`config.mk`:
```
export PLATFORM = asap7
export DESIGN_NAME = led_pattern_decoder
export DESIGN_NICKNAME = d
export VERILOG_FILES = /design/src/rtl/led_pattern_decoder.sv
export SDC_FILE = /design/constraint.sdc
export NUM_CORES = 1
export LEC_CHECK = 0
export ABC_AREA = 1
export CAP_MARGIN = 20
export CORE_MARGIN = 2
export CORE_UTILIZATION = 60
export CORNER = BC
export DETAILED_ROUTE_END_ITERATION = 6
export DONT_BUFFER_PORTS = 1
export PLACE_DENSITY = 0.78
export SLEW_MARGIN = 20
export SYNTH_ARGS = -nofsm -noshare
export SYNTH_HDL_FRONTEND = slang
export SYNTH_SLANG_ARGS = --single-unit
```
`constraint.sdc`:
```
# times in ps, capacitances in fF
create_clock -name clk -period 405 [get_ports clk]
set_clock_uncertainty 20 [all_clocks]
set_input_delay 20.25 -clock clk [delete_from_list [all_inputs] [get_ports clk]]
set_output_delay 20.25 -clock clk [all_outputs]
set_load 0.5 [all_outputs]
```
`src/rtl/led_pattern_decoder.sv`:
```
// ----------------------------------------------------------------------------
// led_pattern_decoder
//
// Receive side of the switch-driven LED pattern encoder. The 6-bit LED bus is
// sampled every clock, filtered for stability, and each newly qualified
// pattern is mapped back to the bcd/mode/select switch settings that produced
// it. Decoded words are offered downstream over a valid/ready handshake.
//
// Handshake: a word is offered while out_valid=1 and moves downstream on any
// rising edge where out_valid=1 and out_ready=1. Data holds steady while
// offered, except that a newer word replaces an unaccepted one (latest wins)
// and raises the sticky ovf flag.
//
// Optional build macro:
//   LED_DEC_STRICT_EN  - ambiguous patterns (000000, 111111) are reported as
//                        errors (all fields 0, err=1, ambig=0) rather than as
//                        their canonical setting with ambig=1.
//
// Parameters:
//   STABLE_CYCLES (1..255) - consecutive equal samples needed to qualify.
//
// Ports:
//   clk        in   system clock, rising edge
//   rst_n      in   asynchronous active-low reset
//   led[5:0]   in   LED pattern bus
//   clr        in   synchronous clear of ovf
//   out_ready  in   downstream can accept a word
//   out_valid  out  decoded word held and offered
//   bcd[3:0]   out  decoded BCD value (0, 1, 2, 4, 8)
//   mode       out  decoded mode switch
//   select     out  decoded select switch
//   ambig      out  pattern maps to several settings; canonical one reported
//   err        out  pattern not in the decode table
//   ovf        out  sticky: an unaccepted word was replaced
//   dbg_state  out  FSM state (0 = IDLE, 1 = HOLD)
// ----------------------------------------------------------------------------
module led_pattern_decoder #(
  parameter int STABLE_CYCLES = 4
) (
  input  logic       clk,
  input  logic       rst_n,
  input  logic [5:0] led,
  input  logic       clr,
  input  logic       out_ready,
  output logic       out_valid,
  output logic [3:0] bcd,
  output logic       mode,
  output logic       select,
  output logic       ambig,
  output logic       err,
  output logic       ovf,
  output logic       dbg_state
);

  localparam logic [7:0] SC = 8'(STABLE_CYCLES);

  typedef enum logic {IDLE = 1'b0, HOLD = 1'b1} state_t;

  state_t      state;
  logic [5:0]  samp;
  logic [5:0]  last;
  logic [7:0]  cnt;
  logic [7:0]  cnt_next;
  logic        same;
  logic        qual;
  logic        qual_q;
  logic        issue;
  logic        ovf_set;

  logic [3:0]  d_bcd;
  logic        d_mode;
  logic        d_select;
  logic        d_ambig;
  logic        d_err;

  // --------------------------------------------------------------------------
  // Stability sampler. qual fires only on the edge where cnt climbs to SC;
  // once saturated, a continuing equal run keeps cnt at SC without firing.
  // --------------------------------------------------------------------------
  always_comb begin
    same     = (led == samp);
    cnt_next = 8'd1;
    if (same) begin
      cnt_next = (cnt == SC) ? SC : cnt + 8'd1;
    end
    qual = (cnt_next == SC) && !(same && (cnt == SC));
  end

  always_ff @(posedge clk or negedge rst_n) begin
    if (!rst_n) begin
      samp   <= 6'd0;
      cnt    <= 8'd0;
      qual_q <= 1'b0;
    end else begin
      samp   <= led;
      cnt    <= cnt_next;
      qual_q <= qual;
    end
  end

  // The qualified pattern sits in samp on the edge after qualification, so
  // the decode works from samp, which is immune to led moving meanwhile.
  assign issue = qual_q && (samp != last);

  // --------------------------------------------------------------------------
  // Decode table
  // --------------------------------------------------------------------------
  always_comb begin
    d_bcd    = 4'd0;
    d_mode   = 1'b0;
    d_select = 1'b0;
    d_ambig  = 1'b0;
    d_err    = 1'b0;
    case (samp)
      6'b000001: d_bcd = 4'd1;
      6'b000010: d_bcd = 4'd2;
      6'b000100: d_bcd = 4'd4;
      6'b000111: d_bcd = 4'd8;
      6'b001000: begin d_bcd = 4'd1; d_select = 1'b1; end
      6'b010000: begin d_bcd = 4'd2; d_select = 1'b1; end
      6'b100000: begin d_bcd = 4'd4; d_select = 1'b1; end
      6'b111000: begin d_bcd = 4'd8; d_select = 1'b1; end
      6'b001001: begin d_bcd = 4'd1; d_mode = 1'b1; end
      6'b010010: begin d_bcd = 4'd2; d_mode = 1'b1; end
      6'b100100: begin d_bcd = 4'd4; d_mode = 1'b1; end
      6'b011011: begin d_bcd = 4'd1; d_mode = 1'b1; d_select = 1'b1; end
      6'b110110: begin d_bcd = 4'd2; d_mode = 1'b1; d_select = 1'b1; end
      6'b101101: begin d_bcd = 4'd4; d_mode = 1'b1; d_select = 1'b1; end
      6'b111111: begin
`ifdef LED_DEC_STRICT_EN
        d_err = 1'b1;
`else
        d_bcd   = 4'd8;
        d_mode  = 1'b1;
        d_ambig = 1'b1;
`endif
      end
      6'b000000: begin
`ifdef LED_DEC_STRICT_EN
        d_err = 1'b1;
`else
        d_ambig = 1'b1;
`endif
      end
      default: d_err = 1'b1;
    endcase
  end

  // --------------------------------------------------------------------------
  // Output FSM. An issue always loads the output registers; it only counts
  // as an overflow when the held word is not leaving on that same edge.
  // --------------------------------------------------------------------------
  assign ovf_set = issue && (state == HOLD) && !out_ready;

  always_ff @(posedge clk or negedge rst_n) begin
    if (!rst_n) begin
      state     <= IDLE;
      last      <= 6'd0;
      out_valid <= 1'b0;
      bcd       <= 4'd0;
      mode      <= 1'b0;
      select    <= 1'b0;
      ambig     <= 1'b0;
      err       <= 1'b0;
      ovf       <= 1'b0;
    end else begin
      ovf <= ovf_set | (ovf & ~clr);
      if (issue) begin
        last      <= samp;
        state     <= HOLD;
        out_valid <= 1'b1;
        bcd       <= d_bcd;
        mode      <= d_mode;
        select    <= d_select;
        ambig     <= d_ambig;
        err       <= d_err;
      end else if ((state == HOLD) && out_ready) begin
        state     <= IDLE;
        out_valid <= 1'b0;
      end
    end
  end

  assign dbg_state = state;

endmodule
```
==> results.tsv, run 1 <==
metric	value	unit
Cell variety after synth	25	
worst slew pin tran	95.33	ps
buffers added on ports	0	
ratio of cells with drive above 1 in the final layout	28.28	%
Final Setup Violations	0	
CTS root buf	BUFx2	
Worst Setup EP	select	
Setup crit start	samp[3]	
grt ovf	0	
Top Ports	21	
Place WS	148.6	ps
GRT Total Usage	5.067	%
Synth Register Bits	31	
Post-Syn Area	29.66	um2
Rows	25	
R2R Path Start	samp[3]	
worst reg2reg path depth	7	
Detail Route Antenna Nets	0	
first-pass GRT wire length	805	um
area of the multi-input gates	15.64	um2
DR pass1 iterations	2	
Avg Cell Area, Syn	0.1348	um2
via-per-instance ratio	5.418	
Slew headroom	70.21	%
DRC	0	
via count	1842	
Ys Warns	1	
GR Util M4	2.642	%
CTS Sinks	31	
Reg clk slew, reported paths	21	ps
final wirelength	477	um
htree depth	2	
failing checks	hold timing	
Mapped Cells	220	
Clk Latency, worst-skew pair	37	ps
number of global-route vias before repair	1785	
Setup TNS	0	ps
M3 usage	9.772	%
die area	121.7	um2
period utilization	64.04	%
RSZ-0062 raised after global routing	no	
Crit. End Element	flop	
fillers	256	
die width	11.03	um
R2R setup slack	146	ps
Worst Setup Start Kind	flop	
final setup margin	145.6	ps
largest net degree at the start of global routing	32	
Final Max Tran Viols	0	
fmax	3856	MHz
CP Max Fanout	14	
final hold viol count	6	
Post-CTS Setup Inserts	0	
proportion of synthesized chip area in sequential cells	39.63	%
status	complete, but fails checks	
Leakage	0.01797	uW
M2 usage	11.02	%
storage element area	11.75	um2
WP data arrival	264	ps
Starting Density	63.07	%
Inserted Clock Buffers	5	
First DRT Iteration DRCs	29	
CTS max path bufs	2	
post-detail-place hpwl	337.6	um
routability cong.	0.5244	
Tmin final	259.4	ps
drt wl/cell	1.403	um
busiest grt layer	M2	
Die Ht	11.03	um
worst min-delay path class	in -> async	
power density cells	5329	mW/mm2
WP data required	409	ps
CTS tree	done	
Syn-to-layout area delta	19.52	%
worst setup path class	reg -> reg	
Final #Nets	299	
FF-to-FF End	select	
Peak VDD IR	0.001420	V
hold_ws	-1.124	ps
Core ar.	47.02	um2
maxcap violations	0	
diode count	0	
==> flip-flops by register name, summed over array words and instances (netlist names) <==
register   flops
cnt            8
last           6
samp           6
bcd            4
ambig          1
dbg_state      1
err            1
mode           1
ovf            1
qual_q         1
select         1
==> layout make-up <==
type / count / share of cell area (%)
clock buffer: 8 / 2.221
tap: 50 / 4.114
multi-input combinational: 149 / 44.14
sequential: 31 / 33.16
tie: 31 / 3.826
inverter: 30 / 3.743
timing repair buffer: 41 / 8.803
==> cell families after synthesis <==
family | after synthesis | synth area share, %
and+or+nand+nor | 109 | 35.64
other | 1 | 0.1475
xor gates and xnor gates | 13 | 7.030
DFF | 31 | 39.63
buffers and inverters | 39 | 7.473
AOI/OAI and AO/OA | 27 | 10.08
==> cells in the final DEF (no fill, tap or decap), drive strengths merged, types with 3 or more instances in the layout <==
cell type	netlist	final
AND2	10	10
AND3	3	3
AO21	9	9
AOI21	5	5
BUF	9	49
DFFASRHQN	31	31
INV	30	30
NAND2	34	34
NAND3	10	10
NOR2	45	45
NOR3	4	4
OA21	3	3
OAI21	7	7
TIEHI	1	31
XNOR2	7	7
XOR2	6	6
==> worst max-delay path, stage by stage (launching register included) <==
cell         delay, ps
DFFASRHQNx1         70
XOR2x2              37
NOR2x1               8
AND2x2              14
AOI21x1             40
BUFx10              34
NOR2x1              11
AOI21x1             10
==> stage by stage <==
step / power, uW / cells / area (um2) / utilization [%]
6_report: 188.9 / 340 / 35.44 / 75.38
5_1_grt: 195.2 / 340 / 35.44 / 75.38
4_1_cts: 188.9 / 340 / 35.44 / 75.38
3_5_place_dp: 101.0 / 292 / 31.74 / 67.50
3_3_place_gp: 100.9 / 291 / 31.54 / 67.07
2_1_floorplan: 101.2 / 250 / 30.97 / -
==> worst min path at each step <==
stage	end	startpoint	slack, ps
CTS	bcd[0]	rst_n	0.07
detailed placement	bcd[0]	rst_n	-16
global route	select	rst_n	0.9
floorplan	ambig	rst_n	-17
global placement	bcd[1]	rst_n	-16
finish	bcd[1]	rst_n	-1
==> layer usage <==
| layer | part of all wire (%) | wire [um] |
|---|---|---|
| M2 | 40 | 191 |
| M3 | 46 | 220 |
| M4 | 12 | 55 |
| M5 | 1.9 | 9 |
| M6 | 0 | 0 |
| M7 | 0 | 0 |
==> power by group <==
group / internal, uW / switching (uW) / total [uW] / leakage (uW)
registers: 70.5 / 3.79 / 74.3 / 0.00323
clock network: 41.8 / 37.9 / 79.6 / 0.000565
logic: 15.7 / 19.3 / 34.9 / 0.0142
==> cells in the mapped netlist (all sizes together) <==
master,count,area share (%)
NOR2,45,13
NAND2,34,10
DFFASRHQN,31,40
INV,30,4.5
AND2,10,2.9
NAND3,10,5.4
AO21,9,2.9
BUF,9,3.0
OAI21,7,2.8
XNOR2,7,3.8
XOR2,6,3.2
AOI21,5,2.0
NOR3,4,2.2
AND3,3,0.88
OA21,3,1.0
AOI22,2,0.98
OR2,2,0.59
AND4,1,0.34
OAI22,1,0.49
TIEHI,1,0.15
==> timing repair <==
action | CTS | global route
gates resized for setup | 0 | 0
hold buffers | 40 | 0
hold endpoints to repair | 39 | 0
No activity file was read; power rests on OpenSTA's default activity.
==> inputs of run 2 (changes only) <==
ABC_AREA = 0   (was 1)
CORE_UTILIZATION = 56   (was 60)
PLACE_DENSITY = 0.77   (was 0.78)
clock period = 220 ps   (was 405 ps; I/O delays follow)
==> results.tsv, run 2 <==
metric	value	unit	change
status	finished, final reports clean		was complete, but fails checks
Synth Flop Type	DFFASRHQNx1		unchanged
largest net degree at the start of global routing	32		unchanged
Syn-to-layout area delta	25.64	%	was 19.52%
period utilization	97.58	%	was 64.04%
WP data required	226	ps	was 409 ps
htree depth	2		unchanged
fmax	4658	MHz	was 3856 MHz
Top Ports	21		unchanged
most common cell after layout, fill and taps aside	BUFx2		unchanged
storage element area	11.75	um2	unchanged
crit path cell chain	OR4x2 -> OR3x2 -> OR3x1 -> OAI21x1 -> AND5x2		was XOR2x2 -> NOR2x1 -> AND2x2 -> AOI21x1 -> BUFx10 -> NOR2x1 -> AOI21x1
Ys Warns	1		unchanged
Synth top cells by count	DFFASRHQNx1, NAND2x1, INVx1		was NOR2x1, NAND2x1, DFFASRHQNx1
Crit. End Element	flop		unchanged
Peak VDD IR	0.003056	V	was 0.001420 V
Largest register FFs	8		unchanged
final wirelength	539	um	was 477 um
Final Setup Violations	0		unchanged
CTS root buf	BUFx2		unchanged
DRC	0		unchanged
buffers added on ports	0		unchanged
Setup TNS	0	ps	unchanged
Mapped Cells	186		was 220
CP delay by family, top	simple AND/OR/NAND/NOR gates		was flip-flops
CP peak stage delay	45	ps	was 70 ps
Starting Density	58.25	%	was 63.07%
CTS Sinks	31		unchanged
worst slew pin tran	97.05	ps	was 95.33 ps
Leakage	0.01733	uW	was 0.01797 uW
Slew headroom	69.67	%	was 70.21%
Placement Cell Area	30.09	um2	was 31.74 um2
CP max stage cell	DFFASRHQNx1		unchanged
count leader, synth	DFFASRHQNx1		was NOR2x1
Cell variety after synth	37		was 25
via-per-instance ratio	6.142		was 5.418
routability cong.	0.5159		was 0.5244
Async SR Flop Fraction	100.0	%	unchanged
largest registers	cnt: 8 flops, last: 6 flops, samp: 6 flops		unchanged
Detail Route Antenna Nets	0		unchanged
Final #Nets	277		was 299
proportion of synthesized chip area in sequential cells	43.24	%	was 39.63%
via count	1953		was 1842
WP data arrival	220	ps	was 264 ps
commonest non-fill, non-tap cells in the layout	BUFx2, DFFASRHQNx1, TIEHIx1, NAND2x1, INVx1		was BUFx2, NOR2x1, NAND2x1, DFFASRHQNx1, TIEHIx1
Layout Cell Area excl Fill	34.15	um2	was 35.44 um2
Tmin final	214.7	ps	was 259.4 ps
DRT M2 WL	193	um	was 191 um
final hold viol count	0		was 6
synth top area cells	DFFASRHQNx1, NAND2x1, XOR2x2, OA21x2, AND3x1		was DFFASRHQNx1, NOR2x1, NAND2x1, NAND3x1, INVx1
die width	10.97	um	was 11.03 um
grt ovf	0		unchanged
GRT Total Usage	5.544	%	was 5.067%
RSZ-0062 raised after global routing	no		unchanged
diode count	0		unchanged
worst setup path class	reg -> reg		unchanged
Biggest register	cnt		unchanged
post-detail-place hpwl	343.5	um	was 337.6 um
DR WL M3	293	um	was 220 um
hold_ws	1.430	ps	was -1.124 ps
Worst Setup Start Kind	flop		unchanged
fillers	205		was 256
CTS tree	done		unchanged
CTS max path bufs	2		unchanged
die area	120.3	um2	was 121.7 um2
worst min-delay path class	in -> async		unchanged
Final Max Tran Viols	0		unchanged
maxcap violations	0		unchanged
area of the multi-input gates	13.36	um2	was 15.64 um2
Reg clk slew, reported paths	22	ps	was 21 ps
Rows	25		unchanged
number of global-route vias before repair	1847		was 1785
Synth Register Bits	31		unchanged
Post-Syn Area	27.18	um2	was 29.66 um2
first-pass GRT wire length	887	um	was 805 um
worst path buffer plus inverter count	0		was 1
top layer in use	M5		unchanged
post-synth top area cell	DFFASRHQNx1		unchanged
Clk Latency, worst-skew pair	36	ps	was 37 ps
drt wl/cell	1.695	um	was 1.403 um
CP Max Fanout	5		was 14
Die Ht	10.97	um	was 11.03 um
Core ar.	46.66	um2	was 47.02 um2
ratio of cells with drive above 1 in the final layout	39.18	%	was 28.28%
M4 WL	45	um	was 55 um
Yosys top cell area share	43.24	%	was 39.63%
Inserted Clock Buffers	5		unchanged
DR pass1 iterations	2		unchanged
power density cells	11220	mW/mm2	was 5329 mW/mm2
Avg Cell Area, Syn	0.1461	um2	was 0.1348 um2
First DRT Iteration DRCs	59		was 29
==> run 2: changes by cell type in the layout (fill, tap and decap cells not counted), sizes merged, moves of 4 or more <==
cell   before  now
BUF        49   64
AND2       10    5
NAND2      34   22
OR3         0    7
AND3        3   11
OR4         0    4
INV        30   22
OA21        3   10
XNOR2       7    3
NAND3      10    0
NOR2       45    5
==> run 2: worst paths after layout <==
path	from	endpoint	slack, ps	cells after the start
max	cnt[0]	qual_q	5	5
min	rst_n	mode	1	4
max reg2reg	cnt[0]	qual_q	5	5
min reg2reg	bcd[1]	bcd[1]	20	1
max in group asynchronous	rst_n	cnt[5]	157	4
min in group clk	led[2]	samp[2]	3	5
==> run 2: cells by family after synthesis <==
logic type	synth area share, %
DFF	43.24
buffers and inverters	7.457
AOI/OAI and AO/OA	19.80
and+or+nand+nor	22.85
xor gates and xnor gates	6.491
other	0.1609
==> run 2: what timing repair did <==
| action | CTS | global route |
|---|---|---|
| setup buffers | 0 | 0 |
| hold endpoints to repair | 47 | 0 |
| endpoints found under the setup margin | 0 | 0 |
| hold buffers | 44 | 0 |
| gates resized for setup | 0 | 0 |
==> run 2: layout make-up <==
cell class | count | share of cell area (%)
multi-input combinational | 120 | 39.11
sequential | 31 | 34.42
timing repair buffer | 57 | 13.07
tap | 50 | 4.270
tie | 31 | 3.971
inverter | 21 | 2.690
clock buffer | 7 | 2.263
clock inverter | 1 | 0.2135
==> run 2: power by group <==
part	internal (uW)	switching, uW
clock network	83.9	73.8
registers	136	6.49
logic	41.3	41.5
==> run 2: layer usage <==
metal / global-route usage, % / vias up
M1: - / 759
M2: 11.64 / 1081
M3: 12.10 / 101
M4: 1.881 / 12
M5: 0.9162 / 0
M6: 0 / 0
M7: 0 / -
==> run 2: per-stage QoR <==
step           total power [uW]  setup slack [ps]  instances  utilization [%]
2_1_floorplan             202.5             1.041        216                -
3_3_place_gp              206.4             13.32        266            64.50
3_5_place_dp              207.3             10.60        266            64.50
4_1_cts                   381.9             8.724        318            73.19
5_1_grt                   394.6             2.335        318            73.19
6_report                  383.2             5.326        318            73.19
==> run 2: tightest hold or removal path, cell delays in order <==
cell   delay (ps)
BUFx2          10
BUFx2          11
BUFx2          11
BUFx2          43
==> inputs of run 3 (changes only) <==
==> constraint.sdc (replaced) <==
# times in ps, capacitances in fF
create_clock -name clk -period 220 [get_ports clk]
set_clock_uncertainty 20 [all_clocks]
set_input_delay 44 -clock clk [delete_from_list [all_inputs] [get_ports clk]]
set_output_delay 44 -clock clk [all_outputs]
set_load 0.5 [all_outputs]
==> results.tsv, run 3 (same netlist as run 2, synthesis figures left out) <==
metric	value	unit	change
FF-to-FF End	qual_q		unchanged
Top Ports	21		unchanged
Inserted Clock Buffers	5		unchanged
R2R setup slack	8	ps	was 5 ps
grt ovf	0		unchanged
CTS tree	done		unchanged
diode count	0		unchanged
die area	120.3	um2	unchanged
Biggest register	cnt		unchanged
WP data arrival	218	ps	was 220 ps
die width	10.97	um	unchanged
first-pass GRT wire length	800	um	was 887 um
Die Ht	10.97	um	unchanged
worst min-delay path class	in -> async		unchanged
DR pass1 iterations	2		unchanged
maxcap violations	0		unchanged
Crit. End Element	flop		unchanged
Syn-to-layout area delta	19.74	%	was 25.64%
R2R Path Start	cnt[0]		unchanged
CP Max Fanout	5		unchanged
CTS Sinks	31		unchanged
Largest register FFs	8		unchanged
hold_ws	-0.1308	ps	was 1.430 ps
WP data required	225	ps	was 226 ps
worst setup path class	reg -> reg		unchanged
period utilization	96.46	%	was 97.58%
Slew headroom	69.56	%	was 69.67%
Final #Nets	255		was 277
status	complete, but fails checks		was finished, final reports clean
commonest non-fill, non-tap cells in the layout	DFFASRHQNx1, TIEHIx1, BUFx2, NAND2x1, INVx1		was BUFx2, DFFASRHQNx1, TIEHIx1, NAND2x1, INVx1
worst reg2reg path depth	5		unchanged
ratio of cells with drive above 1 in the final layout	33.74	%	was 39.18%
CTS root buf	BUFx2		unchanged
crit path cell chain	OR4x2 -> OR3x2 -> OR3x1 -> OAI21x1 -> AND5x2		unchanged
Starting Density	58.25	%	unchanged
Rows	25		unchanged
First DRT Iteration DRCs	46		was 59
CP max stage cell	DFFASRHQNx1		unchanged
Clk Latency, worst-skew pair	37	ps	was 36 ps
Peak VDD IR	0.003848	V	was 0.003056 V
number of global-route vias before repair	1736		was 1847
Final Util	69.75	%	was 73.19%
Final Setup Violations	0		unchanged
fmax	4712	MHz	was 4658 MHz
routability cong.	0.5159		unchanged
post-detail-place hpwl	343.5	um	unchanged
Final Max Tran Viols	0		unchanged
Reg clk slew, reported paths	22	ps	about the same
post-cts repair resize count	0		unchanged
largest registers	cnt: 8 flops, last: 6 flops, samp: 6 flops		unchanged
via-per-instance ratio	6.132		was 6.142
htree depth	2		unchanged
DRC	0		unchanged
buffers added on ports	0		unchanged
failing checks	hold timing		
final wirelength	463	um	was 539 um
Worst Setup Start Kind	flop		unchanged
Setup TNS	0	ps	unchanged
via count	1815		was 1953
fillers	215		was 205
Detail Route Antenna Nets	0		unchanged
final hold viol count	1		was 0
power density cells	11460	mW/mm2	was 11220 mW/mm2
Tmin final	212.2	ps	was 214.7 ps
drt wl/cell	1.564	um	was 1.695 um
CP peak stage delay	45	ps	about the same
area of the multi-input gates	13.36	um2	unchanged
Core ar.	46.66	um2	unchanged
Leakage	0.01626	uW	was 0.01733 uW
largest net degree at the start of global routing	32		unchanged
CTS max path bufs	2		unchanged
RSZ-0062 raised after global routing	no		unchanged
GRT Total Usage	4.905	%	was 5.544%
worst slew pin tran	97.41	ps	was 97.05 ps
storage element area	11.75	um2	unchanged
==> run 3: changes by cell type in the layout (fill, tap and decap cells not counted), sizes merged <==
cell	change
BUF	-22
==> run 3: power breakdown <==
part	switching (uW)	total [uW]	internal [uW]	leakage [uW]
combinational	37.3	73.0	35.7	0.0124
clock	73.6	157	83.9	0.000647
sequential	6.36	143	136	0.00324
total	117	373	256	0.0163
==> run 3: layout make-up <==
type                    instances  area share [%]
clock buffers                   7           2.375
clock inverters                 1          0.2240
inverters                      21           2.823
multi-input cells             120           41.04
flip-flops and latches         31           36.11
well taps                      50           4.480
tie cells                      31           4.167
repair buffers                 35           8.781
==> run 3: how the worst max path moves through the flow <==
stage | from | to | slack (ps) | cells past startpoint
3_5_place_dp | cnt[0] | qual_q | 11 | 5
6_report | cnt[0] | qual_q | 8 | 5
2_1_floorplan | cnt[0] | qual_q | 1 | 5
5_1_grt | cnt[0] | qual_q | 4 | 5
3_3_place_gp | cnt[3] | qual_q | 13 | 5
4_1_cts | cnt[0] | qual_q | 9 | 5
==> run 3: worst max-delay path: cells and delay by family, from the launching register on <==
kind / cells / cell delay [ps]
AND/OR/NAND/NOR: 4 / 127
flip-flops: 1 / 45
AO/OA/AOI/OAI: 1 / 8
==> run 3: what timing repair did <==
| item | in CTS | in global routing |
|---|---|---|
| endpoints found under the hold margin | 39 | 0 |
| endpoints found under the setup margin | 0 | 0 |
| setup buffers | 0 | 0 |
| hold buffers | 22 | 0 |
==> run 3: metal layers <==
metal	track usage [%]	part of all wire (%)	up-vias	routed length, um
M5	0.9162	1.3	0	6
M1	-	-	715	-
M6	0	0	0	0
M2	10.75	37	1003	173
M7	0	0	-	0
M3	10.05	52	87	240
M4	1.914	9.3	10	43
==> run 3: through the flow <==
stage | total power [uW] | std cells | worst slack, ps | instance area (um2) | hold WS (ps)
floorplan | 202.5 | 216 | 1.041 | 28.49 | 7.097
global placement | 206.4 | 266 | 13.32 | 30.09 | 7.938
detailed placement | 207.3 | 266 | 10.60 | 30.09 | 8.068
CTS | 373.4 | 296 | 8.724 | 32.54 | 0.7785
global route | 384.7 | 296 | 4.212 | 32.54 | 0.6118
finish | 373.1 | 296 | 7.791 | 32.54 | -0.1308
